The PDK used here is ASAP7 with modified .lib files: the timing, capacitance and power values were changed, while the .lef, .gds and wire RC files are unchanged. All results below are for the modified .lib, and differ from what the original PDK gives.

===== config.mk =====
export PLATFORM = asap7
export DESIGN_NAME = mem_arbiter
export DESIGN_NICKNAME = d
export VERILOG_FILES = /design/src/rtl/cpu_types_pkg.sv /design/src/rtl/mem_arbiter.sv
export SDC_FILE = /design/constraint.sdc
export NUM_CORES = 1
export LEC_CHECK = 0
export ABC_AREA = 1
export BUFFER_PORTS_ARGS = -buffer_cell BUFx3_ASAP7_75t_R
export CAP_MARGIN = 15
export CORE_MARGIN = 1
export CORE_UTILIZATION = 25
export CORNER = TC
export CTS_CLUSTER_DIAMETER = 20
export DETAILED_ROUTE_END_ITERATION = 10
export SETUP_SLACK_MARGIN = 15.0
export SLEW_MARGIN = 20
export SYNTH_ARGS = -nofsm -noshare
export SYNTH_HDL_FRONTEND = slang
export SYNTH_SLANG_ARGS = --single-unit
export TC_NLDM_LIB_FILES = /design/modified/asap7sc7p5t_AO_RVT_TT_nldm_211120.lib /design/modified/asap7sc7p5t_INVBUF_RVT_TT_nldm_220122.lib /design/modified/asap7sc7p5t_OA_RVT_TT_nldm_211120.lib /design/modified/asap7sc7p5t_SIMPLE_RVT_TT_nldm_211120.lib /design/modified/asap7sc7p5t_SEQ_RVT_TT_nldm_220123.lib

===== constraint.sdc =====
# times in ps, capacitances in fF
create_clock -name CLK -period 330 [get_ports CLK]
set_input_delay 33 -clock CLK [delete_from_list [all_inputs] [get_ports CLK]]
set_output_delay 33 -clock CLK [all_outputs]
set_load 5 [all_outputs]

===== src/rtl/cpu_types_pkg.sv =====
// cpu_types_pkg: shared CPU bus word type and memory arbiter defaults
package cpu_types_pkg;
  typedef logic [31:0] word_t;
  localparam logic [7:0] MEM_TIMEOUT = 8'd255;
endpackage


===== src/rtl/mem_arbiter.sv =====
// mem_arbiter: shares one RAM port between instruction fetch and data access with a watchdog abort
module mem_arbiter
  import cpu_types_pkg::*;
#(
  parameter logic [7:0] TIMEOUT = MEM_TIMEOUT
) (
  input  logic  CLK,
  input  logic  RST,
  input  logic  iREN,
  input  word_t iaddr,
  output logic  iwait,
  output word_t iload,
  input  logic  dREN,
  input  logic  dWEN,
  input  word_t daddr,
  input  word_t dstore,
  output logic  dwait,
  output word_t dload,
  output logic  ramREN,
  output logic  ramWEN,
  output word_t ramaddr,
  output word_t ramstore,
  input  word_t ramload,
  input  logic  ram_ready,
  output logic  timeout
);
  typedef enum logic [1:0] {IDLE, IACC, DACC} state_t;
  state_t state;
  logic last_data, write_q;
  word_t addr_q, store_q;
  logic [7:0] cnt;
  always_comb begin
    iwait = !(state == IACC && ram_ready);
    dwait = !(state == DACC && ram_ready);
    iload = iwait ? '0 : ramload;
    dload = dwait ? '0 : ramload;
    ramREN = state == IACC || (state == DACC && !write_q);
    ramWEN = state == DACC && write_q;
  end
  assign ramaddr = addr_q;
  assign ramstore = store_q;
  // a tie goes to the side not served last; an abort leaves last_data untouched
  always_ff @(posedge CLK)
    if (RST) begin
      state <= IDLE;
      last_data <= 1'b1;
      write_q <= 1'b0;
      addr_q <= '0;
      store_q <= '0;
      cnt <= '0;
      timeout <= 1'b0;
    end else
      case (state)
        IDLE:
          if ((dREN || dWEN) && (!iREN || !last_data)) begin
            state <= DACC;
            addr_q <= daddr;
            store_q <= dstore;
            write_q <= dWEN;
            cnt <= '0;
          end else if (iREN) begin
            state <= IACC;
            addr_q <= iaddr;
            write_q <= 1'b0;
            cnt <= '0;
          end
        IACC, DACC:
          if (ram_ready) begin
            state <= IDLE;
            last_data <= state == DACC;
          end else begin
            cnt <= cnt + 8'd1;
            if (cnt + 8'd1 >= TIMEOUT) begin
              state <= IDLE;
              timeout <= 1'b1;
            end
          end
        default: state <= IDLE;
      endcase
endmodule


===== asap7_excerpts/config.mk =====
# Excerpt of asap7/config.mk
# A value set with ?= is a default, which the design's own settings replace.
export DONT_USE_CELLS          = *x1p*_ASAP7* *xp*_ASAP7*
export DONT_USE_CELLS          += SDF* ICG*
export IO_PLACER_H             ?= M4
export IO_PLACER_V             ?= M5
export PLACE_DENSITY ?= 0.60
export MIN_ROUTING_LAYER       ?= M2
export MIN_CLK_ROUTING_LAYER   ?= M4
export MAX_ROUTING_LAYER       ?= M7

===== asap7_excerpts/tech.lef =====
# Excerpt of asap7/lef/asap7_tech_1x_201209.lef
LAYER M2
  TYPE ROUTING ;
  DIRECTION HORIZONTAL ;
  WIDTH 0.018 ;
  PITCH 0.045 0.036 ;
END M2
LAYER M3
  TYPE ROUTING ;
  DIRECTION VERTICAL ;
  PITCH 0.036 ;
  WIDTH 0.018 ;
END M3
LAYER M4
  TYPE ROUTING ;
  DIRECTION HORIZONTAL ;
  PITCH 0.048 ;
  WIDTH 0.024 ;
END M4
LAYER M5
  TYPE ROUTING ;
  DIRECTION VERTICAL ;
  PITCH 0.048 ;
  WIDTH 0.024 ;
END M5
LAYER M6
  TYPE ROUTING ;
  DIRECTION HORIZONTAL ;
  PITCH 0.064 ;
  WIDTH 0.032 ;
END M6
LAYER M7
  TYPE ROUTING ;
  DIRECTION VERTICAL ;
  PITCH 0.064 ;
  WIDTH 0.032 ;
  TYPE ROUTING ;
  DIRECTION VERTICAL ;
END M7
# Excerpt of asap7/lef/asap7sc7p5t_28_R_1x_220121a.lef
SITE asap7sc7p5t
  CLASS CORE ;
  SIZE 0.054 BY 0.270 ;
END asap7sc7p5t

===== asap7_excerpts/setRC.tcl =====
# Excerpt of asap7/setRC.tcl
# kohm/um and fF/um, for estimates until the routed wires are extracted.
set_layer_rc -layer M2 -resistance 4.62311E-02 -capacitance 1.84542E-01
set_layer_rc -layer M3 -resistance 3.63251E-02 -capacitance 1.53955E-01
set_layer_rc -layer M4 -resistance 2.03083E-02 -capacitance 1.89434E-01
set_layer_rc -layer M5 -resistance 1.93005E-02 -capacitance 1.71593E-01
set_layer_rc -layer M6 -resistance 1.18619E-02 -capacitance 1.76146E-01
set_layer_rc -layer M7 -resistance 1.25311E-02 -capacitance 1.47030E-01
set_wire_rc -signal -resistance 3.23151E-02 -capacitance 1.73323E-01
set_wire_rc -clock -resistance 5.13971E-02 -capacitance 1.44549E-01

===== asap7_excerpts/modified/cells.lib =====
/* Modified .lib (not the original ASAP7 values) */
/* An excerpt, not the whole library; the values are the modified ones that the flow read. It holds,
   for a selection of cell families, the type with the most total area after synthesis (run 1). Some
   cells of the worst setup path after synthesis (run 1) are included. Some of that path's arcs have
   their delay table, with only the index points near the path's slews and loads. The other tables
   are samples, cut to their first index points. Units and nominal conditions, the same in each
   file, are given once. Everything else is left out. */
/* /design/modified/asap7sc7p5t_AO_RVT_TT_nldm_211120.lib (modified) */
library (asap7sc7p5t_AO_RVT_TT_nldm_211120) {
  delay_model : table_lookup;
  capacitive_load_unit (1,ff);
  leakage_power_unit : "1pW";
  time_unit : "1ps";
  voltage_unit : "1V";
  nom_voltage : 0.7;
  lu_table_template (delay_template_7x7_x1) {
    variable_1 : input_net_transition;
    variable_2 : total_output_net_capacitance;
  }
  power_lut_template (power_template_7x7_x1) {
    variable_1 : input_transition_time;
    variable_2 : total_output_net_capacitance;
  }
  cell (AO21x1_ASAP7_75t_R) {
    area : 0.08748;
    leakage_power () {
      value : 94.6397;
    }
    pin (Y) {
      direction : output;
      function : "(A1 * A2) + (B)";
      timing () {
        related_pin : "A1";
        timing_sense : positive_unate;
        timing_type : combinational;
        cell_rise (delay_template_7x7_x1) {
          index_1 ("5, 10, 20");
          index_2 ("0.72, 1.44, 2.88");
          values ( \
            "12.1165, 14.4947, 18.816", \
            "12.9216, 15.2986, 19.616", \
            "14.4005, 16.78, 21.1062" \
          );
        }
      }
      internal_power () {
        related_pin : "B";
        when : "(!A1 * !A2)";
        rise_power (power_template_7x7_x1) {
          index_1 ("5, 10");
          index_2 ("0.72, 1.44");
          values ( \
            "0.129372, 0.134561", \
            "0.124047, 0.128943" \
          );
        }
      }
    }
    pin (A1) {
      direction : input;
      capacitance : 0.728393;
      rise_capacitance : 0.728393;
      fall_capacitance : 0.717197;
    }
    pin (A2) {
      direction : input;
      capacitance : 0.746726;
      rise_capacitance : 0.746726;
      fall_capacitance : 0.746189;
    }
    pin (B) {
      direction : input;
      capacitance : 0.747665;
      rise_capacitance : 0.739508;
      fall_capacitance : 0.747665;
    }
  }
}
/* /design/modified/asap7sc7p5t_INVBUF_RVT_TT_nldm_220122.lib (modified) */
library (asap7sc7p5t_INVBUF_RVT_TT_nldm_211120) {
  lu_table_template (delay_template_7x7_x1) {
    variable_1 : input_net_transition;
    variable_2 : total_output_net_capacitance;
  }
  cell (BUFx2_ASAP7_75t_R) {
    area : 0.0729;
    leakage_power () {
      value : 156.89;
    }
    pin (Y) {
      direction : output;
      function : "A";
      timing () {
        related_pin : "A";
        timing_sense : positive_unate;
        timing_type : combinational;
        cell_rise (delay_template_7x7_x1) {
          index_1 ("40, 80, 160");
          index_2 ("5.76, 11.52, 23.04, 46.08");
          values ( \
            "26.3573, 34.5606, 50.7616, 83.1325", \
            "31.6766, 39.9241, 56.1633, 88.576", \
            "38.8349, 47.102, 63.3585, 95.9664" \
          );
        }
      }
    }
    pin (A) {
      direction : input;
      capacitance : 0.742648;
      rise_capacitance : 0.742648;
      fall_capacitance : 0.74258;
    }
  }
  cell (INVx1_ASAP7_75t_R) {
    area : 0.04374;
    leakage_power () {
      value : 53.2052;
    }
    pin (Y) {
      direction : output;
      function : "!A";
      timing () {
        related_pin : "A";
        timing_sense : negative_unate;
        timing_type : combinational;
        cell_fall (delay_template_7x7_x1) {
          index_1 ("20, 40");
          index_2 ("0.72, 1.44");
          values ( \
            "10.8135, 14.3105", \
            "14.1978, 19.0702" \
          );
        }
      }
    }
    pin (A) {
      direction : input;
      capacitance : 0.781109;
      rise_capacitance : 0.781109;
      fall_capacitance : 0.780755;
    }
  }
}
/* /design/modified/asap7sc7p5t_OA_RVT_TT_nldm_211120.lib (modified) */
library (asap7sc7p5t_OA_RVT_TT_nldm_211120) {
  lu_table_template (delay_template_7x7_x1) {
    variable_1 : input_net_transition;
    variable_2 : total_output_net_capacitance;
  }
  cell (OA211x2_ASAP7_75t_R) {
    area : 0.11664;
    leakage_power () {
      value : 145.77;
    }
    pin (Y) {
      direction : output;
      function : "(A1 * B * C) + (A2 * B * C)";
      timing () {
        related_pin : "A1";
        timing_sense : positive_unate;
        timing_type : combinational;
        cell_rise (delay_template_7x7_x1) {
          index_1 ("5, 10");
          index_2 ("1.44, 2.88, 5.76");
          values ( \
            "25.7887, 29.8929, 36.7451", \
            "27.17, 31.2792, 38.1234" \
          );
        }
      }
    }
    pin (A1) {
      direction : input;
      capacitance : 0.453926;
      rise_capacitance : 0.449304;
      fall_capacitance : 0.453926;
    }
    pin (A2) {
      direction : input;
      capacitance : 0.480724;
      rise_capacitance : 0.480485;
      fall_capacitance : 0.480724;
    }
    pin (B) {
      direction : input;
      capacitance : 0.366245;
      rise_capacitance : 0.366245;
      fall_capacitance : 0.360421;
    }
    pin (C) {
      direction : input;
      capacitance : 0.376142;
      rise_capacitance : 0.376142;
      fall_capacitance : 0.368146;
    }
  }
}
/* /design/modified/asap7sc7p5t_SIMPLE_RVT_TT_nldm_211120.lib (modified) */
library (asap7sc7p5t_SIMPLE_RVT_TT_nldm_211120) {
  lu_table_template (delay_template_7x7_x1) {
    variable_1 : input_net_transition;
    variable_2 : total_output_net_capacitance;
  }
  power_lut_template (power_template_7x7_x1) {
    variable_1 : input_transition_time;
    variable_2 : total_output_net_capacitance;
  }
  cell (AND2x2_ASAP7_75t_R) {
    area : 0.08748;
    leakage_power () {
      value : 134.807;
    }
    pin (Y) {
      direction : output;
      function : "(A * B)";
      timing () {
        related_pin : "A";
        timing_sense : positive_unate;
        timing_type : combinational;
        cell_rise (delay_template_7x7_x1) {
          index_1 ("5, 10");
          index_2 ("1.44, 2.88, 5.76");
          values ( \
            "23.1535, 27.423, 34.8408", \
            "24.5967, 28.8534, 36.2997" \
          );
        }
      }
    }
    pin (A) {
      direction : input;
      capacitance : 0.502659;
      rise_capacitance : 0.502659;
      fall_capacitance : 0.488907;
    }
    pin (B) {
      direction : input;
      capacitance : 0.547375;
      rise_capacitance : 0.547066;
      fall_capacitance : 0.547375;
    }
  }
  cell (NAND2x1_ASAP7_75t_R) {
    area : 0.08748;
    leakage_power () {
      value : 74.8131;
    }
    pin (Y) {
      direction : output;
      function : "(!A) + (!B)";
      timing () {
        related_pin : "B";
        timing_sense : negative_unate;
        timing_type : combinational;
        cell_rise (delay_template_7x7_x1) {
          index_1 ("10, 20");
          index_2 ("2.88, 5.76");
          values ( \
            "16.3764, 26.3093", \
            "19.4803, 29.3693" \
          );
        }
      }
    }
    pin (A) {
      direction : input;
      capacitance : 1.01989;
      rise_capacitance : 1.01989;
      fall_capacitance : 0.98259;
    }
    pin (B) {
      direction : input;
      capacitance : 1.02004;
      rise_capacitance : 1.01851;
      fall_capacitance : 1.02004;
    }
  }
  cell (NOR2x1_ASAP7_75t_R) {
    area : 0.08748;
    leakage_power () {
      value : 113.247;
    }
    pin (Y) {
      direction : output;
      function : "(!A * !B)";
      timing () {
        related_pin : "B";
        timing_sense : negative_unate;
        timing_type : combinational;
        cell_fall (delay_template_7x7_x1) {
          index_1 ("10, 20, 40, 80");
          index_2 ("1.44, 2.88, 5.76");
          values ( \
            "10.0413, 14.307, 22.4275", \
            "12.9057, 17.2843, 25.4901", \
            "17.0297, 22.7977, 31.6626", \
            "22.5856, 30.5408, 42.3713" \
          );
        }
      }
      internal_power () {
        related_pin : "B";
        rise_power (power_template_7x7_x1) {
          index_1 ("5, 10, 20");
          index_2 ("0.72, 1.44, 2.88");
          values ( \
            "0.294224, 0.299991, 0.304134", \
            "0.284896, 0.293769, 0.29623", \
            "0.278492, 0.28322, 0.288472" \
          );
        }
      }
    }
    pin (A) {
      direction : input;
      capacitance : 1.27173;
      rise_capacitance : 1.22395;
      fall_capacitance : 1.27173;
    }
    pin (B) {
      direction : input;
      capacitance : 1.29182;
      rise_capacitance : 1.29182;
      fall_capacitance : 1.28868;
    }
  }
  cell (OR2x2_ASAP7_75t_R) {
    area : 0.08748;
    leakage_power () {
      value : 177.219;
    }
    pin (Y) {
      direction : output;
      function : "(A) + (B)";
      timing () {
        related_pin : "A";
        timing_sense : positive_unate;
        timing_type : combinational;
        cell_rise (delay_template_7x7_x1) {
          index_1 ("5, 10, 20");
          index_2 ("1.44, 2.88");
          values ( \
            "20.1853, 23.8659", \
            "22.11, 25.808", \
            "25.7837, 29.434" \
          );
        }
      }
    }
    pin (A) {
      direction : input;
      capacitance : 0.618195;
      rise_capacitance : 0.604459;
      fall_capacitance : 0.618195;
    }
    pin (B) {
      direction : input;
      capacitance : 0.635332;
      rise_capacitance : 0.635332;
      fall_capacitance : 0.633862;
    }
  }
  cell (XOR2x1_ASAP7_75t_R) {
    area : 0.17496;
    leakage_power () {
      value : 378.276;
    }
    pin (Y) {
      direction : output;
      function : "(A * !B) + (!A * B)";
      timing () {
        related_pin : "A";
        timing_sense : positive_unate;
        timing_type : combinational;
        when : "!B";
        cell_rise (delay_template_7x7_x1) {
          index_1 ("5, 10");
          index_2 ("0.72, 1.44");
          values ( \
            "18.9085, 22.3765", \
            "20.7893, 24.1894" \
          );
        }
      }
    }
    pin (A) {
      direction : input;
      capacitance : 1.39748;
      rise_capacitance : 1.39748;
      fall_capacitance : 1.38256;
    }
    pin (B) {
      direction : input;
      capacitance : 1.40077;
      rise_capacitance : 1.40077;
      fall_capacitance : 1.36234;
    }
  }
}
/* /design/modified/asap7sc7p5t_SEQ_RVT_TT_nldm_220123.lib (modified) */
library (asap7sc7p5t_SEQ_RVT_TT_nldm_220123) {
  lu_table_template (delay_template_7x7) {
    variable_1 : input_net_transition;
    variable_2 : total_output_net_capacitance;
  }
  power_lut_template (passive_power_template_7x1) {
    variable_1 : input_transition_time;
  }
  cell (DFFHQNx1_ASAP7_75t_R) {
    area : 0.2916;
    leakage_power () {
      value : 218.25;
    }
    pin (QN) {
      direction : output;
      function : "IQN";
      timing () {
        related_pin : "CLK";
        timing_sense : non_unate;
        timing_type : rising_edge;
        cell_rise (delay_template_7x7) {
          index_1 ("5, 10");
          index_2 ("1.44, 2.88");
          values ( \
            "36.2309, 41.7864", \
            "37.4428, 42.9995" \
          );
        }
      }
    }
    pin (CLK) {
      direction : input;
      capacitance : 0.59342;
      rise_capacitance : 0.593084;
      fall_capacitance : 0.59342;
      internal_power () {
        when : "(!D * !QN)";
        fall_power (passive_power_template_7x1) {
          index_1 ("5, 10, 20");
          values ( \
            "0.642697, 0.638854, 0.632247" \
          );
        }
      }
    }
    pin (D) {
      direction : input;
      capacitance : 0.698528;
      rise_capacitance : 0.698528;
      fall_capacitance : 0.694632;
    }
    ff (IQN,IQNN) {
      clocked_on : "CLK";
      next_state : "!D";
    }
  }
}

The following results are with the modified .lib, not the original.
Use of the excerpt's cells after synthesis (run 1):

Cells by type
* DFFHQNx1: count 77, area 22.453 um^2
* NOR2x1: count 81, area 7.086 um^2
* AO21x1: count 69, area 6.036 um^2
* INVx1: count 114, area 4.986 um^2
* OA211x2: count 32, area 3.732 um^2
* BUFx2: count 51, area 3.718 um^2
* OR2x2: count 27, area 2.362 um^2
* NAND2x1: count 15, area 1.312 um^2
* AND2x2: count 7, area 0.612 um^2
* XOR2x1: count 1, area 0.175 um^2
* other types (20): count 84, area 10.264 um^2
* total: count 558, area 62.738 um^2

Slew, load and delay along the worst setup path after synthesis (run 1):

No wires, ideal clock.

* kind: reg-to-output
* clock arrival at the launching flip-flop: 0.0 ps

Arc by arc
* DFFHQNx1: timing arc CLK->QN, edge in and out rise->rise, slew at the input 0.0 ps, fanout 3, load capacitance 2.82 fF, cell delay 40.3 ps
* INVx1: timing arc A->Y, edge in and out rise->fall, slew at the input 25.7 ps, fanout 1, load capacitance 1.02 fF, cell delay 13.4 ps
* NAND2x1: timing arc B->Y, edge in and out fall->rise, slew at the input 14.3 ps, fanout 4, load capacitance 4.20 fF, cell delay 22.2 ps
* NOR2x1: timing arc B->Y, edge in and out rise->fall, slew at the input 39.4 ps, fanout 2, load capacitance 1.46 fF, cell delay 17.0 ps
* INVx1: timing arc A->Y, edge in and out fall->rise, slew at the input 17.4 ps, fanout 6, load capacitance 6.10 fF, cell delay 35.1 ps
* BUFx2: timing arc A->Y, edge in and out rise->rise, slew at the input 59.7 ps, fanout 10, load capacitance 16.63 fF, cell delay 44.4 ps
* NOR2x1: timing arc B->Y, edge in and out rise->fall, slew at the input 54.3 ps, fanout 1, load capacitance 5.00 fF, cell delay 32.9 ps

* data arrival time: 205.3 ps
* required time: 297.0 ps
* setup slack: 91.7 ps

The following results are with the modified .lib, not the original.
==> summary.txt, run 1 <==
Pwr
  • Combinational fraction of design power: 41.2%
  • Switching share of power: 37.87%
  • Sequential fraction of design power: between 30% and 40%
  • Power density of the placed cells: 11,720 mW/mm2
  • Peak supply drop: 2696 uV
  • Clock network fraction of total power: 20.3%
  • Sw power: 0.3867 mW
  • Reported leakage power: 89.93 nW
  • Cell-internal power: 0.6343 mW

Synth
  • Arithmetic-cell share of the synthesized area counting full adders, half adders and majority gates: 0%
  • Share of synthesized registers carrying an async set or reset: 0%
  • Synth warnings: 1
  • Ys flop type: DFFHQNx1_ASAP7_75t_R
  • Xor and xnor area share after synthesis: 0.2789%
  • Post-synthesis compound-gate area fraction: roughly 26%
  • Largest family of logic cells by synthesized area: compound AO/OA/AOI/OAI gates
  • Simple-Gate Fraction of Synth Area: roughly 21%
  • Syn Inst Count: roughly 560
  • Total standard cell area after synthesis: 62.74 um2
  • Mapped Nets: 692
  • FF+latch count, synth: 77
  • Post-Synthesis Mean Instance Area: 0.1124 um2
  • Portion of the post-synthesis area used by sequential elements: 35.79%
  • Count of different cell masters after synthesis: 30

Timing
  • Relative slew slack: 68.24%
  • Final Hold Slack: between 9 and 10 ps
  • Fin crit period: 297.7 ps
  • Count of final max-slew check failures: 0
  • Tcrit/Tclk final: 90.22%
  • Unrepaired setup endpoints after global routing: no
  • Upper clock frequency limit: approximately 3400 MHz
  • Setup-violating endpoint count in the final report: 0
  • Clock skew: 3.498 ps
  • Slew of the pin with the lowest slew margin: roughly 100 ps
  • Final sum of negative setup slack: 0 ps
  • Final Hold Viols: 0

Routing
  • First-pass iteration count of the detailed router: 3
  • DR iter-0 viols: around 100
  • Total number of vias: 5,295
  • Post-detailed-routing wire length: between 1500 and 2000 um
  • Antenna Nets Post-Route: 0
  • Number of vias per cell: 5.864
  • Detailed-route wire length per cell: 1.939 um
  • Number of remaining DRC errors: 0

Clock tree
  • Clock tree from TritonCTS: done
  • Worst-Skew Late Latency: 48 ps
  • Root Driver: BUFx4_ASAP7_75t_R
  • Deepest level of the CTS H-tree: 3
  • Clock sink count: 77
  • Hold bufs inserted after CTS: 2
  • Buffer levels on the longest clock path: 2
  • Resize count post-CTS: 0
  • Post-CTS setup-driven buffer insertion count: 0
  • Clock buffers created by TritonCTS: 9
  • Register clock-pin slew on the reported worst setup and hold paths: around 21 ps

Flow run
  • Max-cap violations: 0

Die
  • Total Die Area: 318.3 um2
  • Top-Level Pins: 267
  • Die width: 17.84 um
  • Core region area: approximately 250 um2
  • Die Span Y: 17.84 um
  • Effective utilization at floorplan: about a quarter
  • Row cnt: 58

Finish
  • Number of filler cells placed in the layout: 1,231
  • Final cell area excluding filler cells: roughly 87 um2
  • Area added between synthesis and finish: 38.86%
  • Layout Cells excl Fill: ~900
  • Total number of nets in the final design: 916
  • Antenna diodes: 0
  • Share of cells above drive strength 1: a little under half

Placement
  • Post-DP HPWL: 1366 um
  • Cell area reported after detailed placement: ~85 um2
  • Placed cell count: 885
  • Routability congestion estimate: 0.5470
  • Count of input and output buffers: 266

Critical path
  • List of cells traversed by the critical path: INVx1, NAND2x1, NOR2x1, INVx2, BUFx6f, NOR2x1, BUFx3
  • Startpoint of the lowest-slack register-to-register path: last_data
  • Cell with the biggest individual delay on the critical path: DFFHQNx1_ASAP7_75t_R
  • Critical setup path kind: register to primary output
  • Required @ worst endpoint: 297 ps
  • Worst R2R End: ramstore[29]
  • Slowest Stage Delay on Critical Path: about 46 ps
  • Kind of cell with the highest combined delay on the critical path: buffers and inverters
  • Kind of end point of the critical path: primary output
  • Critical path data arrival time: roughly 260 ps
  • Flop2flop setup slack: 79 ps
  • Depth of the most critical reg-to-reg path: 7
  • Number of buffers and inverters on the critical path: 4
  • Nature of the critical path startpoint: register
  • Largest fanout on the critical path: 13
  • Worst path most repeated cell: NOR2x1_ASAP7_75t_R

Worst hold path
  • Hold-critical path endpoint: cnt[1]
  • Worst hold path depth: 3
  • Source of the worst hold timing path: RST
  • Class of the worst hold path: input port to register

Global route
  • Wire length of the first global-routing pass: 2673 um
  • Total global routing overflow: 0
  • Total routing resource utilization after global routing: 6.606%
  • Via count of the first global-routing pass: 5,091
  • Maximum number of pins on one net before global-route repair: 38

Status
  • Outcome: complete, no violations
-- layout make-up --
cell class | count | area (um2) | area share, %
multi-input cells | 297 | 29.70 | 34.09
repair buffers | 279 | 24.55 | 28.18
flip-flops and latches | 77 | 22.45 | 25.77
inverters | 118 | 5.278 | 6.059
well taps | 116 | 3.383 | 3.883
clock buffers | 12 | 1.400 | 1.607
clock inverters | 4 | 0.3499 | 0.4017
-- power groups by stage --
stage / clock network [mW] / logic (mW) / registers (mW)
after global routing: 0.219 / 0.440 / 0.395
after global placement: 0 / 0.424 / 0.406
after floorplan: 0 / 0.316 / 0.405
after CTS: 0.210 / 0.425 / 0.393
after detailed placement: 0 / 0.424 / 0.406
final: 0.207 / 0.421 / 0.393
-- cells in the final DEF, fill, tap and decap left out, types with 9 or more instances in the layout --
cell / count
NOR2x1_ASAP7_75t_R: 81
BUFx3_ASAP7_75t_R: 274
OR2x2_ASAP7_75t_R: 27
BUFx4_ASAP7_75t_R: 9
AO21x1_ASAP7_75t_R: 69
OA211x2_ASAP7_75t_R: 32
INVx1_ASAP7_75t_R: 113
NAND2x1_ASAP7_75t_R: 15
DFFHQNx1_ASAP7_75t_R: 77
AO32x1_ASAP7_75t_R: 27
-- flip-flops by register name (all words and copies together), names as in the netlist --
register	flops
timeout	1
ramaddr	32
ramstore	32
cnt	8
state	2
last_data	1
write_q	1
-- synthesized netlist by cell type, types with 5 or more instances --
| cell | number | area share [%] |
|---|---|---|
| AO21x1_ASAP7_75t_R | 69 | 9.6 |
| INVx1_ASAP7_75t_R | 114 | 7.9 |
| DFFHQNx1_ASAP7_75t_R | 77 | 36 |
| AOI21x1_ASAP7_75t_R | 6 | 1.1 |
| AO22x1_ASAP7_75t_R | 7 | 1.5 |
| AO32x1_ASAP7_75t_R | 27 | 5.0 |
| OR2x2_ASAP7_75t_R | 27 | 3.8 |
| OA211x2_ASAP7_75t_R | 32 | 5.9 |
| BUFx2_ASAP7_75t_R | 51 | 5.9 |
| NAND2x1_ASAP7_75t_R | 15 | 2.1 |
| AND2x2_ASAP7_75t_R | 7 | 0.98 |
| NAND3x1_ASAP7_75t_R | 5 | 1.3 |
| BUFx3_ASAP7_75t_R | 12 | 1.7 |
| NOR2x1_ASAP7_75t_R | 81 | 11 |
-- worst min-delay path, stage by stage --
cell and delay, ps:
BUFx2_ASAP7_75t_R 10, BUFx3_ASAP7_75t_R 17, AOI21x1_ASAP7_75t_R 7
-- per-layer routing --
metal / wire, um / part of all wire, % / vias up / GRT usage (%)
M1: - / - / 2196 / -
M2: 628 / 36 / 2595 / 13.75
M3: 694 / 40 / 397 / 11.06
M4: 333 / 19 / 107 / 5.405
M5: 94 / 5.4 / 0 / 2.819
M6: 0 / 0 / 0 / 0
M7: 0 / 0 / - / 0
-- worst max path at each step --
stage	start	endpoint	slack (ps)	cells after the start
finish	state[1]	dload[12]	32	7
global route	state[1]	dload[12]	18	7
CTS	state[1]	dload[12]	28	7
detailed placement	dWEN	ramstore[29]	81	7
global placement	dWEN	ramstore[29]	84	7
floorplan	state[1]	dload[22]	92	6
-- metrics by stage --
| stage | power, mW | utilization (%) | worst slack [ps] |
|---|---|---|---|
| finish | 1.021 | 35.28 | 32.26 |
| global route | 1.053 | 35.28 | 18.28 |
| floorplan | 0.7209 | - | 91.67 |
| detailed placement | 0.8298 | 34.51 | 81.39 |
| CTS | 1.029 | 35.28 | 28.36 |
| global placement | 0.8301 | 34.51 | 83.66 |
-- cell families after synthesis --
group                  after synthesis
flip-flops                          77
AND/OR/NAND/NOR                    144
buffers and inverters              184
XOR/XNOR                             1
AO/OA/AOI/OAI                      152
Power figures use the tool's default switching activity.
==> run 2, diff against run 1 <==
--- a/config.mk
+++ b/config.mk
@@ -9,10 +9,12 @@
 export BUFFER_PORTS_ARGS = -buffer_cell BUFx3_ASAP7_75t_R
 export CAP_MARGIN = 15
 export CORE_MARGIN = 1
-export CORE_UTILIZATION = 25
+export CORE_UTILIZATION = 50
 export CORNER = TC
 export CTS_CLUSTER_DIAMETER = 20
 export DETAILED_ROUTE_END_ITERATION = 10
+export MAX_ROUTING_LAYER = M5
+export PLACE_DENSITY = 0.87
 export SETUP_SLACK_MARGIN = 15.0
 export SLEW_MARGIN = 20
 export SYNTH_ARGS = -nofsm -noshare
The following results are with the modified .lib, not the original.
==> run 2 against run 1 <==
Clock skew fell by 0.66 ps. Non-clock buffer count fell by 1. First-iteration DRC count rose by 39%. Die area fell by 45%. Critical endpoint is now iload[13]. Largest cell class unchanged.
==> summary.txt, run 2 (synthesized netlist as in run 1, its figures left out) <==
Status
  • Outcome: complete, no violations

Finish
  • Top library cells by usage in the layout, fill and taps aside: 274 x BUFx3_ASAP7_75t_R, 113 x INVx1_ASAP7_75t_R, 81 x NOR2x1_ASAP7_75t_R
  • Share of cells above drive strength 1: 47.77% (-0.13 points)
  • Antenna diodes: 0 (unchanged)
  • Total number of nets in the final design: 915 (-0.11%)
  • Most common library cell in the layout ignoring fill and taps: BUFx3_ASAP7_75t_R
  • Final Util: 69.81% (+35 points)
  • Area added between synthesis and finish: 37.02%

Die
  • Total Die Area: 174.3 um2 (-45%)
  • Row cnt: 41 (-29%)
  • Core region area: 123.1 um2 (-50%)
  • Effective utilization at floorplan: 50.95% (+26 points)
  • Die width: 13.20 um (-26%)
  • Top-Level Pins: 267 (unchanged)
  • Die Span Y: 13.20 um (-26%)

Timing
  • Slew of the pin with the lowest slew margin: 84.83 ps (-16.79 ps)
  • Unrepaired setup endpoints after global routing: no
  • Relative slew slack: 73.49% (+5.2 points)
  • Tcrit/Tclk final: 87.67% (-2.6 points)
  • Final sum of negative setup slack: 0 ps (unchanged)
  • Final Hold Viols: 0 (unchanged)
  • Upper clock frequency limit: 3456 MHz (+2.9%)
  • Setup-violating endpoint count in the final report: 0 (unchanged)
  • Clock skew: 2.836 ps (-0.6625 ps)
  • Fin crit period: 289.3 ps (-8.416 ps)
  • Count of final max-slew check failures: 0 (unchanged)

Worst hold path
  • Class of the worst hold path: input port to register

Flow run
  • Max-cap violations: 0 (unchanged)

Clock tree
  • Deepest level of the CTS H-tree: 3 (unchanged)
  • Root Driver: BUFx4_ASAP7_75t_R
  • Post-CTS setup-driven buffer insertion count: 0 (unchanged)
  • Resize count post-CTS: 0 (unchanged)
  • Hold bufs inserted after CTS: 1 (-1)
  • Worst-Skew Late Latency: 47 ps (about the same)
  • Register clock-pin slew on the reported worst setup and hold paths: 19 ps (-2 ps)
  • Clock buffers created by TritonCTS: 9 (unchanged)
  • Clock tree from TritonCTS: done
  • Buffer levels on the longest clock path: 2 (unchanged)
  • Clock sink count: 77 (unchanged)

Routing
  • Total number of vias: 5,537 (+4.6%)
  • Number of remaining DRC errors: 0 (unchanged)
  • Post-detailed-routing wire length: 1661 um (-5.1%)
  • Antenna Nets Post-Route: 0 (unchanged)
  • DR iter-0 viols: 143 (+39%)
  • Number of vias per cell: 6.386 (+8.9%)
  • Detailed-route wire length per cell: 1.916 um (-1.2%)
  • First-pass iteration count of the detailed router: 3 (unchanged)

Pwr
  • Power density of the placed cells: 11,810 mW/mm2 (+0.74%)
  • Reported leakage power: 89.53 nW (-0.45%)
  • Peak supply drop: 5202 uV (+93%)

Global route
  • Total global routing overflow: 0 (unchanged)
  • Via count of the first global-routing pass: 5,378 (+5.6%)
  • Total routing resource utilization after global routing: 15.02% (+8.4 points)
  • Wire length of the first global-routing pass: 2610 um (-2.4%)
  • Maximum number of pins on one net before global-route repair: 37 (-2.6%)

Critical path
  • Critical setup path kind: register to primary output
  • Nature of the critical path startpoint: register
  • Largest fanout on the critical path: 33 (+20)
  • Kind of end point of the critical path: primary output
  • Critical path data arrival time: 256 ps (-8 ps)
  • Required @ worst endpoint: 297 ps (about the same)

Placement
  • Count of input and output buffers: 266 (unchanged)
  • Routability congestion estimate: 0.6222 (+14%)
  • Post-DP HPWL: 1329 um (-2.7%)
## run 2: critical path: stages (launching register included)
cell	delay, ps
DFFHQNx1_ASAP7_75t_R	49
INVx1_ASAP7_75t_R	21
NAND2x1_ASAP7_75t_R	23
NOR2x1_ASAP7_75t_R	21
INVx2_ASAP7_75t_R	14
BUFx6f_ASAP7_75t_R	25
NOR2x1_ASAP7_75t_R	19
BUFx3_ASAP7_75t_R	19
## run 2: power breakdown
part	internal [mW]	switching [mW]
Combinational	0.175	0.246
Clock	0.0841	0.115
Sequential	0.379	0.0154
Total	0.638	0.377
## run 2: worst paths after layout
check	from	end	slack, ps	cells past startpoint
worst max-delay path	state[0]	iload[13]	41	7
worst min-delay path	RST	state[1]	10	3
worst max register to register	state[0]	cnt[6]	102	6
worst min register to register	timeout	timeout	39	1
## run 2: area by class of cell
type	instances	area, um2
multi-input cells	297	29.70
inverters	118	5.278
repair buffers	278	24.41
clock buffers	13	1.545
well taps	82	2.391
flip-flops and latches	77	22.45
clock inverters	2	0.1895
fillers	618	37.18
## run 2: layer usage
metal | vias to the layer above | routed length, um | global-route usage (%)
M4 | 98 | 272 | 7.480
M6 | 0 | 0 | -
M7 | - | 0 | -
M2 | 2775 | 590 | 24.49
M3 | 471 | 718 | 20.90
M1 | 2193 | - | -
M5 | 0 | 79 | 4.194
## run 2: stage by stage
step	setup slack, ps	power, mW	hold slack [ps]	cells	area (um2)
after global placement	93.85	0.8224	38.70	850	84.08
after CTS	47.15	1.018	1.466	866	85.89
after floorplan	91.67	0.7209	37.53	558	62.74
after detailed placement	91.21	0.8271	39.15	850	84.08
final	40.68	1.015	9.819	867	85.96
after global routing	33.47	1.042	8.442	867	85.96
==> run 3, diff against run 2 <==
==> constraint.sdc (replaced) <==
# times in ps, capacitances in fF
create_clock -name CLK -period 370 [get_ports CLK]
set_input_delay 37 -clock CLK [delete_from_list [all_inputs] [get_ports CLK]]
set_output_delay 37 -clock CLK [all_outputs]
set_load 5 [all_outputs]
The following results are with the modified .lib, not the original.
==> run 3 against run 2 <==
First-iteration DRC count is 32% lower. Utilization shrank 0.20 points. Routed wire length fell by 0.84%. Flip-flop and latch count is the same. Power shrank 12%. Sequential share of layout area is 0.076 points higher. Die area stayed put. Worst setup slack gained 3.6 ps. Design area shrank 0.29%. Critical path depth did not move. Clock-buffer cell count down 1.
==> summary.txt, run 3 (synthesized netlist as in run 1, its figures left out) <==
Routing
  • Routed wl M3: 715 um (-0.42%)
  • M4 Wirelength: 269 um (-1.1%)
  • M2 WL: 583 um (-1.2%)
  • Detailed-route wire length per cell: 1.902 um (-0.73%)
  • Post-detailed-routing wire length: 1647 um (-0.84%)
  • Number of remaining DRC errors: 0 (unchanged)
  • First-pass iteration count of the detailed router: 3 (unchanged)
  • Number of vias per cell: 6.406 (+0.31%)
  • Total number of vias: 5,548 (+0.20%)
  • DR iter-0 viols: 97 (-32%)
  • Antenna Nets Post-Route: 0 (unchanged)

Critical path
  • Largest fanout on the critical path: 21 (-36%)
  • Critical setup path kind: register to primary output
  • Cell with the biggest individual delay on the critical path: DFFHQNx1_ASAP7_75t_R
  • Kind of cell with the highest combined delay on the critical path: buffers and inverters
  • List of cells traversed by the critical path: INVx1, NAND2x1, NOR2x1, INVx2, BUFx6f, NOR2x1, BUFx3
  • Critical path data arrival time: 289 ps (+32 ps)
  • Required @ worst endpoint: 333 ps (+36 ps)
  • Cell count along the critical path: 7 (unchanged)
  • Nature of the critical path startpoint: register
  • Kind of end point of the critical path: primary output
  • Slowest Stage Delay on Critical Path: 49 ps (about the same)
  • Worst path most repeated cell: NOR2x1_ASAP7_75t_R
  • Number of buffers and inverters on the critical path: 4 (unchanged)
  • Depth of the most critical reg-to-reg path: 5 (-1)

Global route
  • Total routing resource utilization after global routing: 14.96% (-0.059 points)
  • Global routing usage on M2: 23.91% (-0.58 points)
  • Fraction of M3 tracks used by global routing: 21.09% (+0.19 points)
  • Via count of the first global-routing pass: 5,410 (+0.60%)
  • Wire length of the first global-routing pass: 2614 um (+0.15%)
  • Busiest layer in global routing: M2
  • Total global routing overflow: 0 (unchanged)
  • M4 Resource Use GR: 7.910% (+0.43 points)
  • Maximum number of pins on one net before global-route repair: 40 (+8.1%)

Timing
  • Final Hold Viols: 0 (unchanged)
  • Relative slew slack: 44.86% (-29 points)
  • Slew of the pin with the lowest slew margin: 176.5 ps (+91.63 ps)
  • Fin crit period: 325.8 ps
  • Clock skew: 2.815 ps (-0.02083 ps)
  • Final sum of negative setup slack: 0 ps (unchanged)
  • Setup-violating endpoint count in the final report: 0 (unchanged)
  • Unrepaired setup endpoints after global routing: no
  • Tcrit/Tclk final: 88.05%
  • Count of final max-slew check failures: 0 (unchanged)
  • Upper clock frequency limit: 3070 MHz

Placement
  • Post-DP HPWL: 1345 um (+1.3%)
  • Count of input and output buffers: 266 (unchanged)
  • Placed cell count: 850 (unchanged)
  • Cell area reported after detailed placement: 84.08 um2 (unchanged)
  • Routability congestion estimate: 0.6245 (+0.37%)

Finish
  • Top library cells by usage in the layout, fill and taps aside: 274 x BUFx3_ASAP7_75t_R, 113 x INVx1_ASAP7_75t_R, 81 x NOR2x1_ASAP7_75t_R
  • Area added between synthesis and finish: 36.63%
  • Layout Cells excl Fill: 866 (-0.12%)
  • Area used by multi-input combinational logic: 29.70 um2 (unchanged)
  • Antenna diodes: 0 (unchanged)
  • Final cell area excluding filler cells: 85.72 um2 (-0.29%)
  • Share of cells above drive strength 1: 47.70% (-0.067 points)
  • Number of filler cells placed in the layout: 626 (+1.3%)
  • Total number of nets in the final design: 913 (-0.22%)
  • Area of all sequential standard cells: 22.45 um2 (unchanged)
  • Most common library cell in the layout ignoring fill and taps: BUFx3_ASAP7_75t_R

Clock tree
  • Resize count post-CTS: 0 (unchanged)
  • Root Driver: BUFx4_ASAP7_75t_R
  • Worst-Skew Late Latency: 47 ps (about the same)
  • Clock tree from TritonCTS: done
  • Post-CTS setup-driven buffer insertion count: 0 (unchanged)
  • Hold bufs inserted after CTS: 0 (-1)
  • Deepest level of the CTS H-tree: 3 (unchanged)
  • Register clock-pin slew on the reported worst setup and hold paths: 20 ps (about the same)
  • Clock buffers created by TritonCTS: 9 (unchanged)
  • Buffer levels on the longest clock path: 2 (unchanged)
  • Clock sink count: 77 (unchanged)

Die
  • Die width: 13.20 um (unchanged)
  • Top-Level Pins: 267 (unchanged)
  • Effective utilization at floorplan: 50.95% (unchanged)
  • Die Span Y: 13.20 um (unchanged)
  • Total Die Area: 174.3 um2 (unchanged)
  • Core region area: 123.1 um2 (unchanged)
  • Row cnt: 41 (unchanged)

Pwr
  • Reported leakage power: 89.09 nW (-0.49%)
  • Power density of the placed cells: 10,470 mW/mm2 (-11%)
  • Peak supply drop: 4596 uV (-12%)

Worst hold path
  • Class of the worst hold path: input port to register
  • Worst hold path depth: 2 (-1)

Flow run
  • Max-cap violations: 0 (unchanged)

Status
  • Outcome: complete, no violations
[run 3: cell count changes in the layout (fill, tap and decap cells not counted)]
| cell | delta |
|---|---|
| BUFx10_ASAP7_75t_R | -1 |
| BUFx2_ASAP7_75t_R | -1 |
| BUFx8_ASAP7_75t_R | -1 |
| INVx4_ASAP7_75t_R | +1 |
| INVx6_ASAP7_75t_R | +1 |
[run 3: power breakdown]
| part | internal (mW) | switching [mW] | leakage, nW |
|---|---|---|---|
| combinational | 0.156 | 0.219 | 70.5 |
| sequential | 0.338 | 0.0137 | 16.5 |
| clock | 0.0622 | 0.109 | 2.17 |
| total | 0.556 | 0.342 | 89.1 |
[run 3: worst paths after layout]
kind	startpoint	slack [ps]	endpoint
setup / recovery	state[0]	44	iload[10]
hold / removal	RST	3	cnt[1]
setup reg to reg	state[0]	84	ramstore[31]
hold reg to reg	timeout	39	timeout
[run 3: worst reg2reg max path: stages (launching register included)]
cell                  delay [ps]
DFFHQNx1_ASAP7_75t_R          48
NAND2x1_ASAP7_75t_R           18
INVx2_ASAP7_75t_R             13
BUFx3_ASAP7_75t_R             31
NAND2x1_ASAP7_75t_R          106
OA211x2_ASAP7_75t_R           61
[run 3: stage by stage]
| step | utilization (%) | worst slack [ps] | hold WS (ps) | total power [mW] |
|---|---|---|---|---|
| after CTS | 69.61 | 46.23 | 1.790 | 0.9005 |
| after global routing | 69.61 | 32.47 | 1.031 | 0.9218 |
| final | 69.61 | 44.23 | 2.591 | 0.8975 |
| after floorplan | - | 127.7 | 37.53 | 0.6430 |
| after global placement | 68.28 | 99.14 | 38.58 | 0.7336 |
| after detailed placement | 68.28 | 96.57 | 39.31 | 0.7376 |
[run 3: layout make-up]
cell class                 instances  share of cell area [%]
clock inverter                     4                  0.4593
clock buffer                      12                   1.446
inverter                         118                   6.158
timing repair buffer             276                   28.30
multi-input combinational        297                   34.65
tap                               82                   2.790
sequential                        77                   26.19
[run 3: metal layers]
| metal | part of all wire (%) | vias to the layer above |
|---|---|---|
| M4 | 16 | 102 |
| M5 | 4.8 | 0 |
| M6 | 0 | 0 |
| M2 | 35 | 2776 |
| M3 | 43 | 478 |
| M7 | 0 | - |
| M1 | - | 2192 |
